File: config.mk
export PLATFORM = asap7
export DESIGN_NAME = operand_stage_buffer
export DESIGN_NICKNAME = d
export VERILOG_FILES = /design/src/rtl/operand_stage_buffer.sv
export SDC_FILE = /design/constraint.sdc
export NUM_CORES = 1
export LEC_CHECK = 0
export BUFFER_PORTS_ARGS = -buffer_cell BUFx2_ASAP7_75t_R
export CORE_UTILIZATION = 35
export CORNER = BC
export DETAILED_ROUTE_END_ITERATION = 12
export PLACE_DENSITY_LB_ADDON = 0.12
export SYNTH_ARGS = -nofsm -noshare
export SYNTH_HDL_FRONTEND = slang
export SYNTH_SLANG_ARGS = --single-unit
export TNS_END_PERCENT = 10
File: constraint.sdc
# times in ps, capacitances in fF
create_clock -name clk -period 160 [get_ports clk]
set_input_delay 24 -clock clk [delete_from_list [all_inputs] [get_ports clk]]
set_output_delay 24 -clock clk [all_outputs]
set_load 5 [all_outputs]
File: src/rtl/operand_stage_buffer.sv
// Operand staging buffer: collects up to DEPTH operands and releases them on an op.
// Define OPSTAGE_PC_GATE_EN to act only once per program-counter value.
module operand_stage_buffer #(
  parameter int WIDTH   = 8,
  parameter int DEPTH   = 3,
  parameter int PC_W    = 12,
  parameter int MODE    = 0,
  parameter int CONSUME = 2
) (
  input  logic                         clk,
  input  logic                         reset,
  input  logic                         put_en,
  input  logic                         op_en,
  input  logic [WIDTH-1:0]             value,
  input  logic [PC_W-1:0]              prog_ctr,
  input  logic                         err_clr,
  output logic [DEPTH*WIDTH-1:0]       slot_data,
  output logic [DEPTH-1:0]             slot_valid,
  output logic [$clog2(DEPTH+1)-1:0]   count,
  output logic                         full,
  output logic                         empty,
  output logic                         overflow_err,
  output logic                         conflict_err
);

  localparam int CW = $clog2(DEPTH+1);

  logic [WIDTH-1:0] slot_q [DEPTH];
  logic [WIDTH-1:0] slot_n [DEPTH];
  logic [CW-1:0]    cnt_q, cnt_n, take;
  logic             ovf_q, conf_q, ovf_set, conf_set;
  logic             accept;

`ifdef OPSTAGE_PC_GATE_EN
  logic            pc_seen;
  logic [PC_W-1:0] last_pc;

  assign accept = !pc_seen || (prog_ctr != last_pc);

  always_ff @(posedge clk) begin
    if (reset) begin
      pc_seen <= 1'b0;
      last_pc <= '0;
    end else if (accept) begin
      pc_seen <= 1'b1;
      last_pc <= prog_ctr;
    end
  end
`else
  logic unused_pc;

  assign accept    = 1'b1;
  assign unused_pc = ^prog_ctr;
`endif

  assign take = (cnt_q < CW'(CONSUME)) ? cnt_q : CW'(CONSUME);

  always_comb begin
    slot_n   = slot_q;
    cnt_n    = cnt_q;
    ovf_set  = 1'b0;
    conf_set = 1'b0;
    if (accept) begin
      if (put_en && op_en) begin
        conf_set = 1'b1;
      end else if (put_en) begin
        if (cnt_q == CW'(DEPTH)) begin
          ovf_set = 1'b1;
        end else begin
          for (int i = 0; i < DEPTH; i++)
            if (CW'(i) == cnt_q) slot_n[i] = value;
          cnt_n = cnt_q + 1'b1;
        end
      end else if (op_en) begin
        if (MODE == 0) begin
          cnt_n = '0;
        end else begin
          // Shift survivors down by take; slots past the new count keep stale data
          for (int i = 0; i < DEPTH; i++)
            for (int j = 0; j < DEPTH; j++)
              if (j == i + int'(take)) slot_n[i] = slot_q[j];
          cnt_n = cnt_q - take;
        end
      end
    end
  end

  always_ff @(posedge clk) begin
    if (reset) begin
      for (int i = 0; i < DEPTH; i++) slot_q[i] <= '0;
      cnt_q  <= '0;
      ovf_q  <= 1'b0;
      conf_q <= 1'b0;
    end else begin
      slot_q <= slot_n;
      cnt_q  <= cnt_n;
      ovf_q  <= ovf_set  | (ovf_q  & ~err_clr);
      conf_q <= conf_set | (conf_q & ~err_clr);
    end
  end

  always_comb begin
    slot_data  = '0;
    slot_valid = '0;
    for (int i = 0; i < DEPTH; i++) begin
      slot_data[i*WIDTH +: WIDTH] = slot_q[i];
      slot_valid[i]               = (CW'(i) < cnt_q);
    end
  end

  assign count        = cnt_q;
  assign full         = (cnt_q == CW'(DEPTH));
  assign empty        = (cnt_q == '0);
  assign overflow_err = ovf_q;
  assign conflict_err = conf_q;

endmodule

==> results of run 1 <==
logic make-up after synthesis:
logic type	after synthesis	synth area share
AND/OR/NAND/NOR	37	0.191
flip-flops	28	0.467
buffers and inverters	42	0.158
AO/OA/AOI/OAI	28	0.184
power breakdown:
| group | switching [mW] | total, mW | internal, mW |
|---|---|---|---|
| clock | 0.0771 | 0.111 | 0.0338 |
| combinational | 0.0459 | 0.0814 | 0.0355 |
| sequential | 0.00788 | 0.283 | 0.275 |
per-stage QoR:
| stage | area, um^2 | hold WS [ps] | TNS [ps] |
|---|---|---|---|
| 2_1_floorplan | 17.5 | 31.9 | -24.9 |
| 3_3_place_gp | 21.7 | 46.5 | 0 |
| 3_5_place_dp | 21.7 | 46.6 | 0 |
| 4_1_cts | 22.2 | 1.72 | -7.35 |
| 5_1_grt | 22.2 | 0.195 | -34.9 |
| 6_report | 22.2 | 2.57 | -1.68 |
cell type report:
class,count,area [um^2],share of cell area
multi-input combinational,65,6.56,0.295
sequential,28,8.19,0.369
timing repair buffer,51,4.23,0.190
inverter,32,1.47,0.0663
tap,50,1.46,0.0657
clock buffer,4,0.292,0.0131
per-layer routing:
| metal | vias up | share of wire |
|---|---|---|
| M4 | 26 | 0.092 |
| M7 | - | 0 |
| M3 | 76 | 0.41 |
| M6 | 0 | 0 |
| M1 | 514 | - |
| M2 | 633 | 0.43 |
| M5 | 0 | 0.064 |
worst register-to-register path, stage delays in order, from the launching register on:
cell and delay [ps]:
DFFHQNx2 58, INVx3 9, OR4x1 31, BUFx6f 20
NAND2x1 12, OA211x2 20
state kept, by name, summed over array words and instances, names as in the netlist:
register,flops
count,2
slot_data,24
conflict_err,1
overflow_err,1
what timing repair did:
item                       4_1_cts  5_1_grt
gates resized for setup         11        0
pin swaps                        1        1
setup endpoints to repair        5       11
cloned                           0        0
cell usage in the layout, fill, tap and decap left out, drive strengths merged:
master,Yosys,final
NAND2,25,25
DFFHQN,28,28
OA21,3,3
AO21,1,1
INV,32,32
AND4,1,1
OA211,23,23
AND2,3,3
AND3,3,3
NOR2,2,2
OAI22,1,1
BUF,10,55
OR3,1,1
OR4,2,2
final timing paths:
path,cells past startpoint,endpoint,startpoint
worst max register to register,5,slot_data[9],count[1]
worst max-delay path,3,empty,count[1]
worst min-delay path,3,conflict_err,err_clr
worst min register to register,2,conflict_err,conflict_err
==> impl_metrics.toml, run 1 <==
[placement]
portBuffers = 45
post-place-ws_ps = 6.70
place_congestion = 0.509
hpwlAfterDp_um = 247
dp.cells = 226

[critical_path]
path_cells = "NAND2x2, INVx1, BUFx3"
crit_family = "flip-flops"
cp-end-kind = "primary output"
worst-setup-path-type = "reg -> out"
cp_max_fo = 5
path_buf_inv = 2
start_kind = "register"
r2r_setup_slack_ps = 2
arrival_ps = 137
worstPathRequired_ps = 136
max_stage_delay_ps = 60
cp_slowest_cell = "DFFHQNx2"

[route]
drtIter0Drc = 30
wl_m3_um = 135
wl_per_cell_um = 1.42
drc = 0
route.vias.total = 1249
wl_m4_um = 30
wl_m2_um = 139
vias_per_cell = 5.43
drt_pre_antenna_iters = 2
drt_wl_total_um = 327
ant_nets = 0

[die]
num_rows = 25
initial_core_util = 0.369
pin_count = 58
die_h_um = 9.07
dieWidth_um = 9.07
coreArea_um2 = 47.4
dieArea_um2 = 82.2

[status]
outcome = "finished with violations"
violations = "setup timing"

[logic_synthesis]
synth_ff_type = "DFFHQNx1"
ys_ff_latch = 28
seq_area_frac_synth = 0.467
ys_types = 19
yosys-top-cells-area = "DFFHQNx1, OA211x2, NAND2x1"
synth_nets = 160
yosysTopAreaCell = "DFFHQNx1"
synth_most_common_cell = "INVx1"
synth_top_area_frac = 0.467
synth.top_cells.by_count = "INVx1, DFFHQNx1, NAND2x1"
yosysWarnings = 1
async_reset_ff_frac = 0
syn_area_per_cell_um2 = 0.129
syn_area_um2 = 17.5
synthesis.instances = 135

[global_routing]
gr-usage-m4 = 0.0259
m3_usage = 0.0910
grt_max_degree = 29
busiest_layer = "M2"
grt_pass1_vias = 1177
use_m2 = 0.110
grt.total_usage = 0.0511
globalRouteOverflowTotal = 0
grt_pass1_wl_um = 516

[final_layout]
fillers = 288
fin_cells = 230
drive_gt1_frac = 0.500
antenna_cells = 0
fin_util = 0.469
area_growth_syn_to_layout_pct = 27.0
nets = 206

[flow_run]
max_cap_viol_count = 0

[clock_network]
cts_hold_buf = 0
cts_root_buf = "BUFx2"
cts_made_buffers = 3
clk_latency_ps = 37
clockBufferDepth = 2
cts_sinks = 28
clk_pin_slew_ps = 34
h-tree-depth = 1
cts_tree = "built"
cts_setup_buffers = 0

[timing]
relSlewSlack = 0.872
max_freq_mhz = 6220
rsz0062_at_grt = "yes"
finalCriticalPeriod_ps = 161
skew_ps = 3.47
drv_slew = 0
setup_slack_ps = -0.826
hold_viol_final = 0
tightest_slew_ps = 40.9
setup_violations = 3
min_period_over_period = 1.01

[power]
p_per_area_nw_per_um2 = 21400
peakVddDrop_mv = 4.72
power_leakage_nw = 14.3
totalPowerFinal_mw = 0.475

[hold_path]
hold_path.class = "in -> reg"
Note: power is estimated with default switching activity, not from simulation.
==> run 2: changes to the inputs <==
Settings changed: SETUP_SLACK_MARGIN set to 10.0.
==> run 2 against run 1 <==
  * The run still ends with setup timing unresolved
  * Hold slack about the same
  * Cell area grew 3.0%
  * Sequential cell count is the same
  * Count of clock-buffer cells in the layout did not move
  * Final cell count grew 1.7%
  * Sequential power barely moved
  * Critical path depth is 1 lower
  * Register-to-register slack about the same
  * Critical path type unchanged
  * Critical endpoint is now slot_valid[2]
==> impl_metrics.toml, run 2 (synthesized netlist as in run 1, its figures left out) <==
[final_layout]
area_growth_syn_to_layout_pct = 30.8
antenna_cells = 0
fin_cells = 234
final_cell_area_um2 = 22.9
fin_util = 0.482
drive_gt1_frac = 0.533
mostFrequentLayoutCells = "BUFx2, INVx1, DFFHQNx1"
layout.cells.most_common = "BUFx2"
nets = 210
largest_register_ffs = 24

[hold_path]
holdPathStages = 3
hold_start = "err_clr"
worstHoldEndpoint = "conflict_err"
hold_path.class = "in -> reg"

[critical_path]
cp-end-kind = "primary output"
cp_max_fo = 5
r2r_setup_slack_ps = 1
r2r-end = "slot_data[9]"
max_stage_delay_ps = 60
worstPathRequired_ps = 136
start_kind = "register"
reg2reg_depth = 5
arrival_ps = 137
path_cells = "NOR2x1, BUFx3"
r2r-start = "count[1]"
worst-setup-path-type = "reg -> out"
cp_slowest_cell = "DFFHQNx2"

[placement]
dp.cells = 226
place_area_um2 = 21.7
post-place-ws_ps = 6.70
place_congestion = 0.509
hpwlAfterDp_um = 247
portBuffers = 45

[status]
violations = "setup timing"
outcome = "finished with violations"

[power]
p_int_mw = 0.348
power_leakage_nw = 15.0
totalPowerFinal_mw = 0.481
switchingPower_mw = 0.133
clkPwrFrac = 0.231
seq_power_share = 0.591
peakVddDrop_mv = 4.72
p_per_area_nw_per_um2 = 21000
combPwrFrac = 0.179
switching_share = 0.276

[global_routing]
globalRouteOverflowTotal = 0
grt.total_usage = 0.0503
grt_max_degree = 29
grt_pass1_wl_um = 510
grt_pass1_vias = 1171

[clock_network]
cts_tree = "built"
cts_root_buf = "BUFx2"
clockBufferDepth = 2
clk_pin_slew_ps = 34
clk_latency_ps = 37
cts_sinks = 28
cts_made_buffers = 3
h-tree-depth = 1
cts_hold_buf = 0

[die]
dieWidth_um = 9.07
coreArea_um2 = 47.4
pin_count = 58
initial_core_util = 0.369
dieArea_um2 = 82.2
die_h_um = 9.07
num_rows = 25

[timing]
max_freq_mhz = 6220
setup_slack_ps = -0.728
relSlewSlack = 0.872
tightest_slew_ps = 40.9
min_period_over_period = 1.00
rsz0062_at_grt = "yes"
hold_viol_final = 0
setup_violations = 3
skew_ps = 3.51
finalCriticalPeriod_ps = 161
drv_slew = 0

[route]
ant_nets = 0
drt_pre_antenna_iters = 2
wl_per_cell_um = 1.47
drc = 0
drt_wl_total_um = 345
wl_m3_um = 147
drtIter0Drc = 36
route.vias.total = 1268
wl_m2_um = 146
vias_per_cell = 5.42
wl_m4_um = 30

[flow_run]
max_cap_viol_count = 0
## run 2: repair_timing
action / 4_1_cts / 5_1_grt
gates resized for setup: 13 / 5
setup buffers: 0 / 2
endpoints found under the setup margin: 22 / 30
gates cloned: 0 / 2
pin swaps: 25 / 28
## run 2: how the worst max path moves through the flow
stage	startpoint	endpoint	slack, ps	depth (start not counted)
6_report	count[1]	slot_valid[2]	-0.7	2
5_1_grt	count[1]	empty	-5	3
4_1_cts	count[1]	empty	-4	3
3_5_place_dp	count[1]	slot_data[11]	7	5
3_3_place_gp	count[1]	slot_data[9]	7	5
2_1_floorplan	count[1]	slot_data[9]	-5	6
## run 2: cell type report
cell class	instances	area [um^2]
Clock buffer	4	0.292
Fill cell	283	24.5
Inverter	32	1.47
Multi-Input combinational cell	65	6.79
Sequential cell	28	8.19
Tap cell	50	1.46
Timing Repair Buffer	55	4.65
## run 2: per-stage QoR
step                hold WS, ps  setup TNS (ps)
global route              0.195           -40.6
floorplan                  31.9           -24.9
detailed placement         46.6               0
CTS                        1.72           -7.33
finish                     2.54           -1.99
global placement           46.5               0
## run 2: per-layer routing
metal  GRT usage  part of all wire  vias up
M3        0.0890              0.43       70
M7             0                 0        -
M6             0                 0        0
M5        0.0254             0.061        0
M1             -                 -      522
M2         0.108              0.42      650
M4        0.0253             0.087       26
## run 2: power by group through the flow
stage               clock, mW  combinational, mW  sequential [mW]
floorplan                   0             0.0575            0.293
global placement            0             0.0801            0.293
detailed placement          0             0.0806            0.293
CTS                     0.113             0.0825            0.283
global route            0.121             0.0896            0.285
finish                  0.111             0.0859            0.284
## run 2: critical path: cells and delay by family, from the launching register on
kind	cells	cell delay, ps
DFF	1	60
and+or+nand+nor	1	18
buffers and inverters	1	20
==> run 3: changes to the inputs <==
Settings changed: TNS_END_PERCENT 10 to 50.
==> run 3 against run 2 <==
  * The flow still finishes with violations (setup timing)
  * Utilization fell by 0.28 points
  * Fmax rose by 0.18%
  * First-iteration DRC count fell by 58%
  * Combinational power fell by 3.5%
  * Sequential power barely moved
  * Wire length fell by 5.2%
  * Clock skew fell by 0.64 ps
  * Critical path type unchanged
  * Largest power group unchanged
==> impl_metrics.toml, run 3 (synthesized netlist as in run 1, its figures left out) <==
[route]
drt_pre_antenna_iters = 3
ant_nets = 0
drt_wl_total_um = 327
drc = 0
wl_per_cell_um = 1.42
vias_per_cell = 5.36
route.vias.total = 1239
drtIter0Drc = 15

[critical_path]
r2r-end = "slot_data[13]"
path_cells = "NAND2x2, INVx1, BUFx3"
start_kind = "register"
path_buf_inv = 2
cp_max_fo = 5
worstPathRequired_ps = 136
crit_family = "flip-flops"
worst-setup-path-type = "reg -> out"
cp-end-kind = "primary output"
startpoint = "count[1]"
cp_slowest_cell = "DFFHQNx2"
max_stage_delay_ps = 59
reg2reg_depth = 5
r2r-start = "count[1]"
r2r_setup_slack_ps = 1
arrival_ps = 136

[die]
num_rows = 25
dieArea_um2 = 82.2
die_h_um = 9.07
initial_core_util = 0.369
pin_count = 58
coreArea_um2 = 47.4
dieWidth_um = 9.07

[placement]
hpwlAfterDp_um = 236
place_congestion = 0.508
dp.cells = 225
post-place-ws_ps = 6.55
portBuffers = 45

[status]
outcome = "finished with violations"
violations = "setup timing"

[clock_network]
cts_sinks = 28
h-tree-depth = 1
cts_hold_buf = 0
cts_root_buf = "BUFx2"
cts_tree = "built"
clk_pin_slew_ps = 34
clockBufferDepth = 2
cts_made_buffers = 3
clk_latency_ps = 38

[power]
totalPowerFinal_mw = 0.487
p_per_area_nw_per_um2 = 21400
power_leakage_nw = 14.8
peakVddDrop_mv = 5.31

[timing]
setup_slack_ps = -0.434
setup_violations = 1
min_period_over_period = 1.00
max_freq_mhz = 6230
rsz0062_at_grt = "yes"
tightest_slew_ps = 41.0
setup-tns-final_ps = -0.434
drv_slew = 0
finalCriticalPeriod_ps = 160
hold_viol_final = 0
skew_ps = 2.87
relSlewSlack = 0.872

[hold_path]
hold_path.class = "in -> reg"
hold_start = "err_clr"
worstHoldEndpoint = "conflict_err"
holdPathStages = 3

[final_layout]
drive_gt1_frac = 0.536
ff_latch_area_um2 = 8.19
multi_input_area_um2 = 6.97
nets = 207
area_growth_syn_to_layout_pct = 30.0
largest_register_ffs = 24
fillers = 266
layout.cells.most_common = "BUFx2"
fin_cells = 231
mostFrequentLayoutCells = "BUFx2, INVx1, DFFHQNx1"
antenna_cells = 0

[global_routing]
globalRouteOverflowTotal = 0
grt_pass1_vias = 1191
grt_pass1_wl_um = 508
grt_max_degree = 29
grt.total_usage = 0.0494

[flow_run]
max_cap_viol_count = 0
-- run 3: area by class of cell --
cell class | instances | share of cell area
sequential | 28 | 0.360
multi-input combinational | 65 | 0.307
timing repair buffer | 52 | 0.189
inverter | 32 | 0.0648
tap | 50 | 0.0641
clock buffer | 4 | 0.0148
-- run 3: tightest hold or removal path: stages --
cell     delay, ps
BUFx2           12
OAI22x1          6
AND2x2          13
-- run 3: timing repair --
action / CTS / global route
pin swaps: 29 / 19
cloned: 0 / 1
gates resized for setup: 13 / 7
setup buffers: 1 / 0
endpoints found under the setup margin: 19 / 31
-- run 3: routing by layer --
metal	global-route usage	up-vias	routed length, um
M4	0.0305	25	33
M5	0.0227	0	21
M1	-	516	-
M7	0	-	0
M3	0.0922	71	143
M2	0.0976	627	128
M6	0	0	0
-- run 3: how the worst max path moves through the flow --
stage	endpoint	slack (ps)	cells after the start
after global routing	slot_valid[2]	-5	2
after global placement	slot_data[14]	6	5
after detailed placement	slot_data[11]	7	5
after CTS	empty	-0.7	3
after floorplan	slot_data[9]	-5	6
final	empty	-0.4	3
-- run 3: stage by stage --
stage / hold slack [ps] / cell area [um^2] / utilization
6_report: 2.52 / 22.7 / 0.480
5_1_grt: 1.84 / 22.7 / 0.480
4_1_cts: 2.10 / 22.3 / 0.470
3_5_place_dp: 46.4 / 21.5 / 0.454
3_3_place_gp: 46.6 / 21.5 / 0.454
2_1_floorplan: 31.9 / 17.5 / -
-- run 3: power by group --
part | total (mW) | switching (mW) | internal [mW]
Combinational | 0.0829 | 0.0463 | 0.0367
Clock | 0.120 | 0.0794 | 0.0408
Sequential | 0.284 | 0.00842 | 0.275
Total | 0.487 | 0.134 | 0.353
